## config.mk

```make
export PLATFORM = ihp-sg13g2
export DESIGN_NAME = svc_rv_lsu
export DESIGN_NICKNAME = d
export VERILOG_FILES = /design/src/rtl/svc_rv_lsu.sv
export SDC_FILE = /design/constraint.sdc
export NUM_CORES = 1
export LEC_CHECK = 0
export ABC_AREA = 1
export BUFFER_PORTS_ARGS = -buffer_cell sg13g2_buf_2
export CAP_MARGIN = 25
export CORE_UTILIZATION = 52
export CTS_CLUSTER_SIZE = 4
export DETAILED_ROUTE_END_ITERATION = 16
export GPL_ROUTABILITY_DRIVEN = 0
export PLACE_DENSITY = 0.83
export RECOVER_POWER = 100
export SLEW_MARGIN = 25
export SYNTH_ARGS = -nofsm -noshare
export SYNTH_HDL_FRONTEND = slang
export SYNTH_SLANG_ARGS = --single-unit
export TNS_END_PERCENT = 5
```

## constraint.sdc

```tcl
create_clock -name clk -period 1.3 [get_ports clk]
set_input_delay 0.26 -clock clk [delete_from_list [all_inputs] [get_ports clk]]
set_output_delay 0.26 -clock clk [all_outputs]
set_load 0.005 [all_outputs]
```

## src/rtl/svc_rv_lsu.sv

```systemverilog
// svc_rv_lsu: load/store unit between the RV execute stage and a 32-bit data
// memory. One transaction at a time over a valid/ready request channel and an
// rvalid response channel. Misaligned or unknown-width ops complete with err
// and never touch memory. Every result output comes straight from a flop.
module svc_rv_lsu #(
  parameter int XLEN = 32
) (
  input  logic            clk,
  input  logic            rst,
  input  logic            op_valid,
  output logic            op_ready,
  input  logic            op_is_store,
  input  logic [2:0]      op_funct3,
  input  logic [XLEN-1:0] op_addr,
  input  logic [XLEN-1:0] op_wdata,
  output logic            done,
  output logic            err,
  output logic [XLEN-1:0] rdata,
  output logic            dmem_req_valid,
  input  logic            dmem_req_ready,
  output logic            dmem_we,
  output logic [XLEN-1:0] dmem_addr,
  output logic [3:0]      dmem_wstrb,
  output logic [XLEN-1:0] dmem_wdata,
  input  logic            dmem_rvalid,
  input  logic [XLEN-1:0] dmem_rdata
);

  typedef enum logic [1:0] {IDLE = 2'd0, REQ = 2'd1, RESP = 2'd2} state_t;

  state_t            state, state_next;
  logic              is_store, is_store_next;
  logic [2:0]        funct3, funct3_next;
  logic [1:0]        addr_lo, addr_lo_next;
  logic              done_next, err_next, req_valid_next, we_next;
  logic [XLEN-1:0]   rdata_next, addr_next, wdata_next;
  logic [3:0]        wstrb_next;

  // Width code / alignment legality for an incoming op.
  function automatic logic op_legal(input logic st, input logic [2:0] f3, input logic [1:0] lo);
    logic ok;
    case (f3)
      3'd0:    ok = 1'b1;
      3'd1:    ok = (lo[0] == 1'b0);
      3'd2:    ok = (lo == 2'b00);
      3'd4:    ok = !st;
      3'd5:    ok = !st && (lo[0] == 1'b0);
      default: ok = 1'b0;
    endcase
    return ok;
  endfunction

  // Byte enables for a store of the given width at the given lane.
  function automatic logic [3:0] store_strb(input logic [2:0] f3, input logic [1:0] lo);
    logic [3:0] s;
    case (f3[1:0])
      2'd0:    s = 4'b0001 << lo;
      2'd1:    s = 4'b0011 << lo;
      default: s = 4'b1111;
    endcase
    return s;
  endfunction

  // Replicate the store data across all lanes so any strobe picks the right bytes.
  function automatic logic [31:0] store_lanes(input logic [2:0] f3, input logic [31:0] wd);
    logic [31:0] w;
    case (f3[1:0])
      2'd0:    w = {4{wd[7:0]}};
      2'd1:    w = {2{wd[15:0]}};
      default: w = wd;
    endcase
    return w;
  endfunction

  // Select the addressed lane of the read word and sign/zero extend it.
  function automatic logic [31:0] load_extend(input logic [2:0] f3, input logic [1:0] lo,
                                              input logic [31:0] word);
    logic [31:0] shifted;
    logic [7:0]  b;
    logic [15:0] h;
    logic [31:0] r;
    shifted = word >> {lo, 3'b000};
    b = shifted[7:0];
    h = lo[1] ? word[31:16] : word[15:0];
    case (f3)
      3'd0:    r = {{24{b[7]}}, b};
      3'd4:    r = {24'd0, b};
      3'd1:    r = {{16{h[15]}}, h};
      3'd5:    r = {16'd0, h};
      default: r = word;
    endcase
    return r;
  endfunction

  assign op_ready = (state == IDLE) && !rst;

  // Next-state and next-output computation for the transaction FSM.
  always_comb begin
    state_next     = state;
    is_store_next  = is_store;
    funct3_next    = funct3;
    addr_lo_next   = addr_lo;
    done_next      = 1'b0;
    err_next       = 1'b0;
    rdata_next     = rdata;
    req_valid_next = dmem_req_valid;
    we_next        = dmem_we;
    addr_next      = dmem_addr;
    wstrb_next     = dmem_wstrb;
    wdata_next     = dmem_wdata;
    case (state)
      IDLE: begin
        if (op_valid) begin
          is_store_next = op_is_store;
          funct3_next   = op_funct3;
          addr_lo_next  = op_addr[1:0];
          if (op_legal(op_is_store, op_funct3, op_addr[1:0])) begin
            state_next     = REQ;
            req_valid_next = 1'b1;
            we_next        = op_is_store;
            addr_next      = {op_addr[XLEN-1:2], 2'b00};
            wstrb_next     = op_is_store ? store_strb(op_funct3, op_addr[1:0]) : 4'b0000;
            wdata_next     = store_lanes(op_funct3, op_wdata);
          end else begin
            done_next = 1'b1;
            err_next  = 1'b1;
          end
        end else begin
          state_next = IDLE;
        end
      end
      REQ: begin
        if (dmem_req_ready) begin
          req_valid_next = 1'b0;
          we_next        = 1'b0;
          wstrb_next     = 4'b0000;
          if (is_store) begin
            state_next = IDLE;
            done_next  = 1'b1;
          end else begin
            state_next = RESP;
          end
        end else begin
          state_next = REQ;
        end
      end
      RESP: begin
        if (dmem_rvalid) begin
          state_next = IDLE;
          done_next  = 1'b1;
          rdata_next = load_extend(funct3, addr_lo, dmem_rdata);
        end else begin
          state_next = RESP;
        end
      end
      default: begin
        state_next     = IDLE;
        req_valid_next = 1'b0;
        we_next        = 1'b0;
        wstrb_next     = 4'b0000;
      end
    endcase
  end

  // State, latched op context and all registered outputs.
  always_ff @(posedge clk) begin
    if (rst) begin
      state          <= IDLE;
      is_store       <= 1'b0;
      funct3         <= 3'd0;
      addr_lo        <= 2'd0;
      done           <= 1'b0;
      err            <= 1'b0;
      rdata          <= '0;
      dmem_req_valid <= 1'b0;
      dmem_we        <= 1'b0;
      dmem_addr      <= '0;
      dmem_wstrb     <= 4'b0000;
      dmem_wdata     <= '0;
    end else begin
      state          <= state_next;
      is_store       <= is_store_next;
      funct3         <= funct3_next;
      addr_lo        <= addr_lo_next;
      done           <= done_next;
      err            <= err_next;
      rdata          <= rdata_next;
      dmem_req_valid <= req_valid_next;
      dmem_we        <= we_next;
      dmem_addr      <= addr_next;
      dmem_wstrb     <= wstrb_next;
      dmem_wdata     <= wdata_next;
    end
  end

endmodule

```

==> impl_metrics.env, run 1 <==
export IMPL_outcome="finished, violations left"
export IMPL_violations="fanout limit"
export IMPL_hold_class="primary input to flop"
export IMPL_grt_max_degree=17
export IMPL_reg2reg_slack_ns=0.12
export IMPL_dp_hpwl_mm=20.0
export IMPL_wl_metal2_mm=12.9
export IMPL_hold_viol=0
export IMPL_cp_max_fo=8
export IMPL_synth_distinct_cells=25
export IMPL_metal4_length_um=679
export IMPL_synth_compound_area_share_pct=23.7
export IMPL_crit_path_end="dmem_addr[7]$_SDFFE_PP0P_"
export IMPL_viasPerCell=5.14
export IMPL_syn_cell_area_um2=10100
export IMPL_die_h_um=175
export IMPL_cp_slowest_stage_delay_ns=0.23
export IMPL_yosys_area_share_simple_pct=12.9
export IMPL_pwr_share_comb_pct=9.4
export IMPL_grt_pass1_wl_mm=36.9
export IMPL_stdcell_area_um2=13700
export IMPL_cp_start_kind="flop"
export IMPL_crit_reg2reg_launch="state[0]$_SDFFE_PP0P_"
export IMPL_fmax_ghz=0.847
export IMPL_cts_sinks=110
export IMPL_cp_required_ns=1.47
export IMPL_ant_nets=0
export IMPL_grtUsageTotal_pct=10.6
export IMPL_rsz0062_at_grt="true"
export IMPL_io_pins=210
export IMPL_ir_worst_vdd_uv=7830
export IMPL_reg2reg_to="dmem_addr[7]$_SDFFE_PP0P_"
export IMPL_wl_metal3_mm=10.6
export IMPL_clkPwrFrac_pct=33.2
export IMPL_drt_iter0_markers=239
export IMPL_max_slew_margin_pct=90.8
export IMPL_reg2regPathDepth=9
export IMPL_rows=36
export IMPL_cp_slowest_cell="dfrbpq_1"
export IMPL_first_pass_iters=4
export IMPL_crit_chain="nor2_2 -> nand2_1 -> inv_1 -> nand2_1 -> buf_8 -> buf_8 -> buf_1 -> o21ai_1 -> a21oi_1"
export IMPL_insertedDiodeCount=0
export IMPL_placed_area_um2=13100
export IMPL_leakage_uw=0.398
export IMPL_final_setup_viol_count=0
export IMPL_finalMaxSlewViolations=0
export IMPL_syn_avg_cell_area_um2=15.1
export IMPL_ys_seq_area_share_pct=53.2
export IMPL_final_cell_mix="166 x buf_1, 122 x o21ai_1, 119 x a21oi_1, 117 x buf_2"
export IMPL_layout_drive_gt1_share_pct=16.0
export IMPL_fin_ws_ns=0.119
export IMPL_drc_errors=0
export IMPL_mostFrequentLayoutCell="buf_1"
export IMPL_synth_seq_cells=110
export IMPL_htree_levels=4
export IMPL_die_area_um2=30500
export IMPL_routedWlPerCell_um=23.0
export IMPL_final_min_clock_period_ns=1.18
export IMPL_die_x_um=175
export IMPL_period_share_pct=90.9
export IMPL_power_frac_seq_pct=57.3
export IMPL_vias=5393
export IMPL_powerDensity_nw_per_um2=619
export IMPL_drv_fanout=1
export IMPL_clockBufferDepth=2
export IMPL_coreArea_um2=18900
export IMPL_start_util_pct=53.5
export IMPL_postCtsHoldBufs=0
export IMPL_crit_arrival_ns=1.35
export IMPL_layout_nets=1154
export IMPL_path_delay_family="buffers and inverters"
export IMPL_antenna_found_initial=0
export IMPL_first_global_vias=5548
export IMPL_cts_tree="done"
export IMPL_critPathKind="flop to flop"
export IMPL_path_clk_slew_ns=0.03
export IMPL_wirelength_mm=24.1
export IMPL_dpl_worst_slack_ns=-0.0518
export IMPL_path_buf_inv=4
export IMPL_holdWs_ns=0.158
export IMPL_io_buffers=207
export IMPL_worstSkewPairLatency_ns=0.29
export IMPL_swShare_pct=17.8
export IMPL_syn_to_final_growth_pct=35.2
export IMPL_crit_cells=9
export IMPL_crit_start="state[0]$_SDFFE_PP0P_"
export IMPL_numCtsBuffers=17
export IMPL_yosys_warnings=1
export IMPL_grt_overflow=0
export IMPL_top_layer_used="Metal5"
export IMPL_skew_ns=0.00435
export IMPL_p_sw_uw=1510
export IMPL_maxCapViolations=0
export IMPL_synth_comb_area_leader="compound AO/OA/AOI/OAI gates"
export IMPL_endpoint_kind="flop"
export IMPL_taps=0
export IMPL_synth_xor_area_share_pct=0
export IMPL_worst_pin_slew_ns=0.230
export IMPL_synth_mux_area_share_pct=0
export IMPL_cts_root_buf="buf_8"
export IMPL_cts_setup_buffers=0
export IMPL_internal_power_uw=6970
export IMPL_syn_inst=673
export IMPL_tns_ns=0
[synth_stat cells]
cell / count / area (µm²)
a21oi_1: 119 / 1080
a21oi_2: 10 / 145
a221oi_1: 4 / 58.1
a22oi_1: 1 / 10.8
and3_1: 1 / 12.7
buf_1: 22 / 160
buf_16: 1 / 45.4
buf_2: 13 / 118
buf_4: 9 / 131
buf_8: 2 / 47.2
dfrbpq_1: 110 / 5390
inv_1: 91 / 495
inv_2: 3 / 21.8
nand2_1: 68 / 494
nand2_2: 2 / 21.8
nand3_1: 16 / 145
nor2_1: 43 / 312
nor2_2: 6 / 65.3
nor2b_1: 14 / 127
nor3_1: 12 / 109
nor3_2: 1 / 16.3
o21ai_1: 122 / 1110
or2_1: 1 / 9.07
tiehi: 1 / 7.26
tielo: 1 / 7.26
[repair_timing]
action,in CTS,in global routing
resized for setup,0,1
hold endpoints to repair,0,0
endpoints found under the setup margin,0,2
[metal layers]
metal	vias up	global-route usage, %
Metal3	100	16.4
Metal4	2	0.460
Metal1	2935	-
Metal5	-	0
Metal2	2356	26.7
[per-stage QoR]
step                      power (µW)  cells  util (%)
final                           8480   1049      72.3
after detailed placement        5730   1030      69.3
after global routing            8730   1049      72.3
after global placement          5710   1030      69.3
after floorplan                 5330    783         -
after CTS                       8540   1049      73.3
[area by class of cell]
| type | count | area, µm² |
|---|---|---|
| clock inverter | 2 | 10.9 |
| fill | 962 | 5240 |
| tie | 112 | 813 |
| clock buffer | 17 | 749 |
| timing repair buffer | 294 | 2510 |
| inverter | 94 | 519 |
| multi-input combinational | 420 | 3710 |
| sequential | 110 | 5390 |
[cell families (layout without fill, tap and decap cells)]
| group | after synthesis | in the layout |
|---|---|---|
| simple gates | 164 | 164 |
| buf+inv | 141 | 407 |
| other cells | 2 | 112 |
| compound gates | 256 | 256 |
| flops | 110 | 110 |
[worst register-to-register path: stages (launching register included)]
cell and delay (ns):
dfrbpq_1 0.23, nor2_2 0.09, nand2_1 0.07, inv_1 0.06, nand2_1 0.10, buf_8 0.12, buf_8 0.08, buf_1 0.14
o21ai_1 0.13, a21oi_1 0.05
[worst min-delay path by stage]
stage / startpoint / end / slack [ns] / cells after the start
2_1_floorplan: dmem_addr[27]$_SDFFE_PP0P_ / dmem_addr[27]$_SDFFE_PP0P_ / 0.27 / 2
3_3_place_gp: dmem_addr[15]$_SDFFE_PP0P_ / dmem_addr[15]$_SDFFE_PP0P_ / 0.27 / 2
3_5_place_dp: dmem_wdata[7]$_SDFFE_PP0P_ / dmem_wdata[7]$_SDFFE_PP0P_ / 0.28 / 2
4_1_cts: op_addr[10] / dmem_addr[10]$_SDFFE_PP0P_ / 0.15 / 3
5_1_grt: op_addr[10] / dmem_addr[10]$_SDFFE_PP0P_ / 0.15 / 3
6_report: rst / state[1]$_SDFFE_PP0P_ / 0.16 / 2
[flip-flops by register name (all words and copies together) (netlist names)]
signal and cells:
state 2, dmem_wdata 32, rdata 32, dmem_we 1, dmem_req_valid 1, funct3 3, addr_lo 2, done 1
dmem_wstrb 4, is_store 1, dmem_addr 30, err 1
[power groups by stage]
| stage | registers [µW] | clock network (µW) | logic, µW |
|---|---|---|---|
| CTS | 4870 | 2850 | 826 |
| finish | 4860 | 2820 | 800 |
| detailed placement | 4910 | 0 | 819 |
| floorplan | 4900 | 0 | 439 |
| global placement | 4900 | 0 | 804 |
| global route | 4870 | 2960 | 896 |
Note: power is estimated with default switching activity, not from simulation.
==> run 2: changes to the inputs <==
--- a/config.mk
+++ b/config.mk
@@ -18,4 +18,4 @@
 export SYNTH_ARGS = -nofsm -noshare
 export SYNTH_HDL_FRONTEND = slang
 export SYNTH_SLANG_ARGS = --single-unit
-export TNS_END_PERCENT = 5
+export TNS_END_PERCENT = 30
==> constraint.sdc (replaced) <==
create_clock -name clk -period 1.1 [get_ports clk]
set_input_delay 0.22 -clock clk [delete_from_list [all_inputs] [get_ports clk]]
set_output_delay 0.22 -clock clk [all_outputs]
set_load 0.005 [all_outputs]
==> impl_metrics.env, run 2 (synthesis gave the netlist of run 1 again) <==
export IMPL_hold_viol=0
export IMPL_final_min_clock_period_ns=1.05
export IMPL_syn_to_final_growth_pct=39.3
export IMPL_postCtsHoldBufs=0
export IMPL_cts_setup_buffers=0
export IMPL_maxCapViolations=0
export IMPL_reg_top3="dmem_wdata x32, rdata x32, dmem_addr x30"
export IMPL_insertedDiodeCount=0
export IMPL_fillerInstances=892
export IMPL_start_util_pct=53.5
export IMPL_power_uw=10100
export IMPL_first_global_vias=5643
export IMPL_drt_iter0_markers=278
export IMPL_die_area_um2=30500
export IMPL_taps=0
export IMPL_reg2regPathDepth=9
export IMPL_htree_levels=4
export IMPL_crit_start="state[1]$_SDFFE_PP0P_"
export IMPL_die_x_um=175
export IMPL_tns_ns=0
export IMPL_critPathKind="flop to flop"
export IMPL_viasPerCell=5.26
export IMPL_fmax_ghz=0.954
export IMPL_grt_pass1_wl_mm=37.5
export IMPL_endpoint_kind="flop"
export IMPL_powerDensity_nw_per_um2=713
export IMPL_grt_overflow=0
export IMPL_cts_sinks=110
export IMPL_crit_arrival_ns=1.21
export IMPL_min_to="rdata[6]$_SDFFE_PP0P_"
export IMPL_cp_max_fo=8
export IMPL_vias=5595
export IMPL_layout_drive_gt1_share_pct=27.6
export IMPL_cp_start_kind="flop"
export IMPL_ir_worst_vdd_uv=33600
export IMPL_numCtsBuffers=17
export IMPL_dp_hpwl_mm=20.3
export IMPL_path_clk_slew_ns=0.03
export IMPL_final_cell_mix="224 x buf_2, 122 x o21ai_1, 119 x a21oi_1, 110 x tiehi, 107 x dfrbpq_1"
export IMPL_ant_nets=0
export IMPL_hold_class="primary input to flop"
export IMPL_fin_ws_ns=0.0523
export IMPL_layout_nets=1169
export IMPL_rsz0062_at_grt="true"
export IMPL_grt_max_degree=17
export IMPL_min_delay_start="dmem_rdata[6]"
export IMPL_dpl_worst_slack_ns=-0.0845
export IMPL_reg2reg_slack_ns=0.05
export IMPL_routedWlPerCell_um=23.0
export IMPL_io_buffers=207
export IMPL_cts_tree="done"
export IMPL_reg2reg_to="dmem_wdata[8]$_SDFFE_PP0P_"
export IMPL_final_setup_viol_count=0
export IMPL_rows=36
export IMPL_crit_reg2reg_launch="state[1]$_SDFFE_PP0P_"
export IMPL_placed_area_um2=13300
export IMPL_coreArea_um2=18900
export IMPL_drc_errors=0
export IMPL_antenna_found_initial=0
export IMPL_wirelength_mm=24.5
export IMPL_io_pins=210
export IMPL_cts_root_buf="buf_8"
export IMPL_outcome="finished, violations left"
export IMPL_clockBufferDepth=2
export IMPL_finalMaxSlewViolations=0
export IMPL_stdcell_area_um2=14100
export IMPL_leakage_uw=0.395
export IMPL_drv_fanout=1
export IMPL_skew_ns=0.00368
export IMPL_die_h_um=175
export IMPL_grtUsageTotal_pct=10.7
export IMPL_mostFrequentLayoutCell="buf_2"
export IMPL_violations="fanout limit"
export IMPL_cp_required_ns=1.27
export IMPL_max_slew_margin_pct=91.4
export IMPL_worst_pin_slew_ns=0.216
export IMPL_worstSkewPairLatency_ns=0.29
export IMPL_first_pass_iters=4
export IMPL_hold_depth=3
export IMPL_period_share_pct=95.2
run 2: layout make-up:
type                    count  area [µm²]  area share, %
repair buffers            309        2900           20.5
inverters                  94         519           3.68
multi-input cells         420        3730           26.4
clock buffers              17         749           5.31
clock inverters             2        10.9         0.0771
flip-flops and latches    110        5390           38.2
tie cells                 112         813           5.76
run 2: worst max path at each step:
| stage | endpoint | depth (start not counted) |
|---|---|---|
| floorplan | rdata[16]$_SDFFE_PP0P_ | 7 |
| global placement | dmem_wdata[6]$_SDFFE_PP0P_ | 11 |
| detailed placement | dmem_wdata[22]$_SDFFE_PP0P_ | 9 |
| CTS | op_ready | 3 |
| global route | rdata[18]$_SDFFE_PP0P_ | 8 |
| finish | dmem_wdata[8]$_SDFFE_PP0P_ | 9 |
run 2: worst max-delay path, stage by stage (launching register included):
cell	delay, ns
dfrbpq_2	0.21
nor2_2	0.06
nand2_1	0.08
inv_2	0.05
nand2_2	0.06
buf_8	0.09
buf_8	0.08
buf_2	0.11
o21ai_1	0.13
a21oi_1	0.06
run 2: per-stage QoR:
step,cells,util [%],hold WS [ns]
finish,1064,74.5,0.123
global route,1064,74.5,0.105
CTS,1064,74.3,0.101
detailed placement,1045,70.3,0.277
global placement,1045,70.3,0.273
floorplan,783,-,0.273
run 2: timing repair:
item	in CTS	in global routing
gates resized for setup	1	10
gates cloned	0	0
setup endpoints to repair	1	65
pin swaps	0	1
run 2: metal layers:
metal	share of wire, %	vias up	GRT usage, %	wire length (µm)
Metal1	-	2968	-	-
Metal4	3.5	4	0.267	845
Metal3	44	164	16.5	10700
Metal5	0.065	-	0	16
Metal2	53	2459	27.2	13000
run 2: report_power, final:
part | switching (µW) | internal (µW) | total [µW]
registers | 75.3 | 5680 | 5750
clock network | 1120 | 2180 | 3300
logic | 577 | 441 | 1020
total | 1770 | 8300 | 10100
==> run 3: changes to the inputs <==
--- a/config.mk
+++ b/config.mk
@@ -5,14 +5,13 @@
 export SDC_FILE = /design/constraint.sdc
 export NUM_CORES = 1
 export LEC_CHECK = 0
-export ABC_AREA = 1
 export BUFFER_PORTS_ARGS = -buffer_cell sg13g2_buf_2
 export CAP_MARGIN = 25
 export CORE_UTILIZATION = 52
 export CTS_CLUSTER_SIZE = 4
 export DETAILED_ROUTE_END_ITERATION = 16
 export GPL_ROUTABILITY_DRIVEN = 0
-export PLACE_DENSITY = 0.83
+export PLACE_DENSITY = 0.82
 export RECOVER_POWER = 100
 export SLEW_MARGIN = 25
 export SYNTH_ARGS = -nofsm -noshare
==> impl_metrics.env, run 3 <==
export IMPL_outcome="finished, violations left"
export IMPL_violations="fanout limit"
export IMPL_placed_area_um2=13600
export IMPL_wirelength_mm=26.0
export IMPL_die_h_um=177
export IMPL_fmax_ghz=0.971
export IMPL_wl_metal3_mm=11.2
export IMPL_grt_overflow=0
export IMPL_syn_to_final_growth_pct=36.1
export IMPL_synth_xor_area_share_pct=0
export IMPL_rows=37
export IMPL_postCtsHoldBufs=0
export IMPL_skew_ns=0.00713
export IMPL_cts_root_buf="buf_8"
export IMPL_cp_slowest_cell="dfrbpq_1"
export IMPL_dp_hpwl_mm=21.6
export IMPL_path_buf_inv=2
export IMPL_cp_slowest_stage_delay_ns=0.19
export IMPL_drt_iter0_markers=411
export IMPL_min_delay_start="op_addr[31]"
export IMPL_htree_levels=4
export IMPL_ir_worst_vdd_uv=16100
export IMPL_cp_max_fo=4
export IMPL_synth_mux_area_share_pct=6.23
export IMPL_synthTopCellsByArea="dfrbpq_1 51%, o21ai_1 6.7%, a21oi_1 6.7%"
export IMPL_synth_top_area_share_pct=51.4
export IMPL_maxCapViolations=0
export IMPL_max_slew_margin_pct=91.3
export IMPL_taps=0
export IMPL_wl_metal2_mm=13.9
export IMPL_crit_chain="buf_1 -> nor3_1 -> buf_2"
export IMPL_cp_required_ns=0.88
export IMPL_dp_cells=989
export IMPL_io_buffers=207
export IMPL_crit_arrival_ns=0.81
export IMPL_path_clk_slew_ns=0.03
export IMPL_drc_errors=0
export IMPL_worstSkewPairLatency_ns=0.30
export IMPL_io_pins=210
export IMPL_cts_tree="done"
export IMPL_synth_distinct_cells=28
export IMPL_syn_avg_cell_area_um2=16.8
export IMPL_layout_drive_gt1_share_pct=18.4
export IMPL_hold_viol=0
export IMPL_clockBufferDepth=2
export IMPL_synth_compound_area_share_pct=19.4
export IMPL_synthTopCellsByCount="110 x dfrbpq_1, 78 x o21ai_1, 77 x a21oi_1"
export IMPL_synth_ff_type="dfrbpq_1"
export IMPL_synth_seq_cells=110
export IMPL_path_delay_family="buffers and inverters"
export IMPL_crit_reg2reg_launch="state[1]$_SDFFE_PP0P_"
export IMPL_hold_class="primary input to flop"
export IMPL_finalMaxSlewViolations=0
export IMPL_die_area_um2=31300
export IMPL_final_cell_mix="164 x buf_1, 131 x buf_2, 110 x tiehi, 108 x dfrbpq_1, 78 x o21ai_1"
export IMPL_worst_pin_slew_ns=0.217
export IMPL_antenna_found_initial=0
export IMPL_stdcell_count=1008
export IMPL_mostFrequentLayoutCell="buf_1"
export IMPL_ant_nets=0
export IMPL_yosys_warnings=1
export IMPL_cp_start_kind="flop"
export IMPL_numCtsBuffers=17
export IMPL_first_pass_iters=5
export IMPL_rsz0062_at_grt="true"
export IMPL_synth_comb_area_leader="compound AO/OA/AOI/OAI gates"
export IMPL_period_share_pct=93.6
export IMPL_leakage_uw=0.430
export IMPL_power_uw=10000
export IMPL_cts_sinks=110
export IMPL_tns_ns=0
export IMPL_grt_pass1_wl_mm=40.1
export IMPL_powerDensity_nw_per_um2=702
export IMPL_reg_top3="dmem_wdata x32, rdata x32, dmem_addr x30"
export IMPL_stdcell_area_um2=14300
export IMPL_critPathKind="flop to output port"
export IMPL_vias=5773
export IMPL_routedWlPerCell_um=25.8
export IMPL_syn_inst=625
export IMPL_layout_nets=1113
export IMPL_ys_seq_area_share_pct=51.4
export IMPL_endpoint_kind="output port"
export IMPL_metal4_length_um=839
export IMPL_syn_cell_area_um2=10500
export IMPL_start_util_pct=53.0
export IMPL_die_x_um=177
export IMPL_viasPerCell=5.73
export IMPL_final_min_clock_period_ns=1.03
export IMPL_final_setup_viol_count=0
export IMPL_synth_top_area_cell="dfrbpq_1"
export IMPL_coreArea_um2=19800
export IMPL_yosys_area_share_simple_pct=14.8
export IMPL_grtUsageTotal_pct=11.2
export IMPL_insertedDiodeCount=0
export IMPL_first_global_vias=6019
export IMPL_synth_most_common_cell="dfrbpq_1"
export IMPL_drv_fanout=1
export IMPL_cts_setup_buffers=0
export IMPL_crit_start="state[0]$_SDFFE_PP0P_"
export IMPL_grt_max_degree=17
[run 3: cell types whose count changed in the layout (fill, tap and decap cells not counted), moves of 33 or more]
cell / delta
buf_1: +102
nand3_1: +33
inv_1: -55
mux2_1: +36
nand2_1: -33
buf_2: -93
a21oi_1: -42
o21ai_1: -44
[run 3: worst register-to-register path: stages (launching register included)]
cell and delay, ns:
dfrbpq_2 0.20, nor2_2 0.10, and2_2 0.15, buf_4 0.13, buf_4 0.12, nand3_1 0.10, a21oi_1 0.09
[run 3: kinds of logic (layout without fill, tap and decap cells)]
family	count (synthesis)	after routing
AO/OA/AOI/OAI	203	203
AND/OR/NAND/NOR	172	172
flip-flops	110	110
buffers and inverters	102	375
multiplexers	36	36
other	2	112
[run 3: final timing paths]
check,to,slack [ns],cells past startpoint
worst max-delay path,op_ready,0.07,3
worst min-delay path,dmem_addr[31]$_SDFFE_PP0P_,0.09,3
worst min register to register,rdata[7]$_SDFFE_PP0P_,0.30,2
worst max register to register,dmem_addr[18]$_SDFFE_PP0P_,0.08,6
[run 3: through the flow]
step | hold WS [ns] | utilization [%] | worst slack, ns
2_1_floorplan | 0.270 | - | 0.0398
3_3_place_gp | 0.275 | 68.9 | -0.0630
3_5_place_dp | 0.285 | 68.9 | -0.124
4_1_cts | 0.0666 | 72.8 | 0.00468
5_1_grt | 0.0671 | 72.1 | -0.0108
6_report | 0.0914 | 72.1 | 0.0700
[run 3: cell type report]
class	instances	area (µm²)
fillers	972	5530
flip-flops and latches	110	5390
multi-input cells	411	4250
repair buffers	321	2860
tie cells	112	813
clock buffers	17	749
inverters	35	191
clock inverters	2	10.9
[run 3: layer usage]
metal   GRT usage, %  part of all wire [%]  up-vias
Metal4         0.347                   3.2        2
Metal3          17.1                    43      152
Metal1             -                     -     2959
Metal5             0                 0.019        -
Metal2          28.5                    54     2660
[run 3: where the power goes]
group	total, µW	switching [µW]	internal [µW]
registers	5680	58.4	5620
logic	1050	571	477
clock network	3300	1120	2180
[run 3: timing repair]
action,4_1_cts,5_1_grt
resized for setup,3,11
setup endpoints to repair,23,54
endpoints found under the hold margin,0,0
pin swaps,0,3
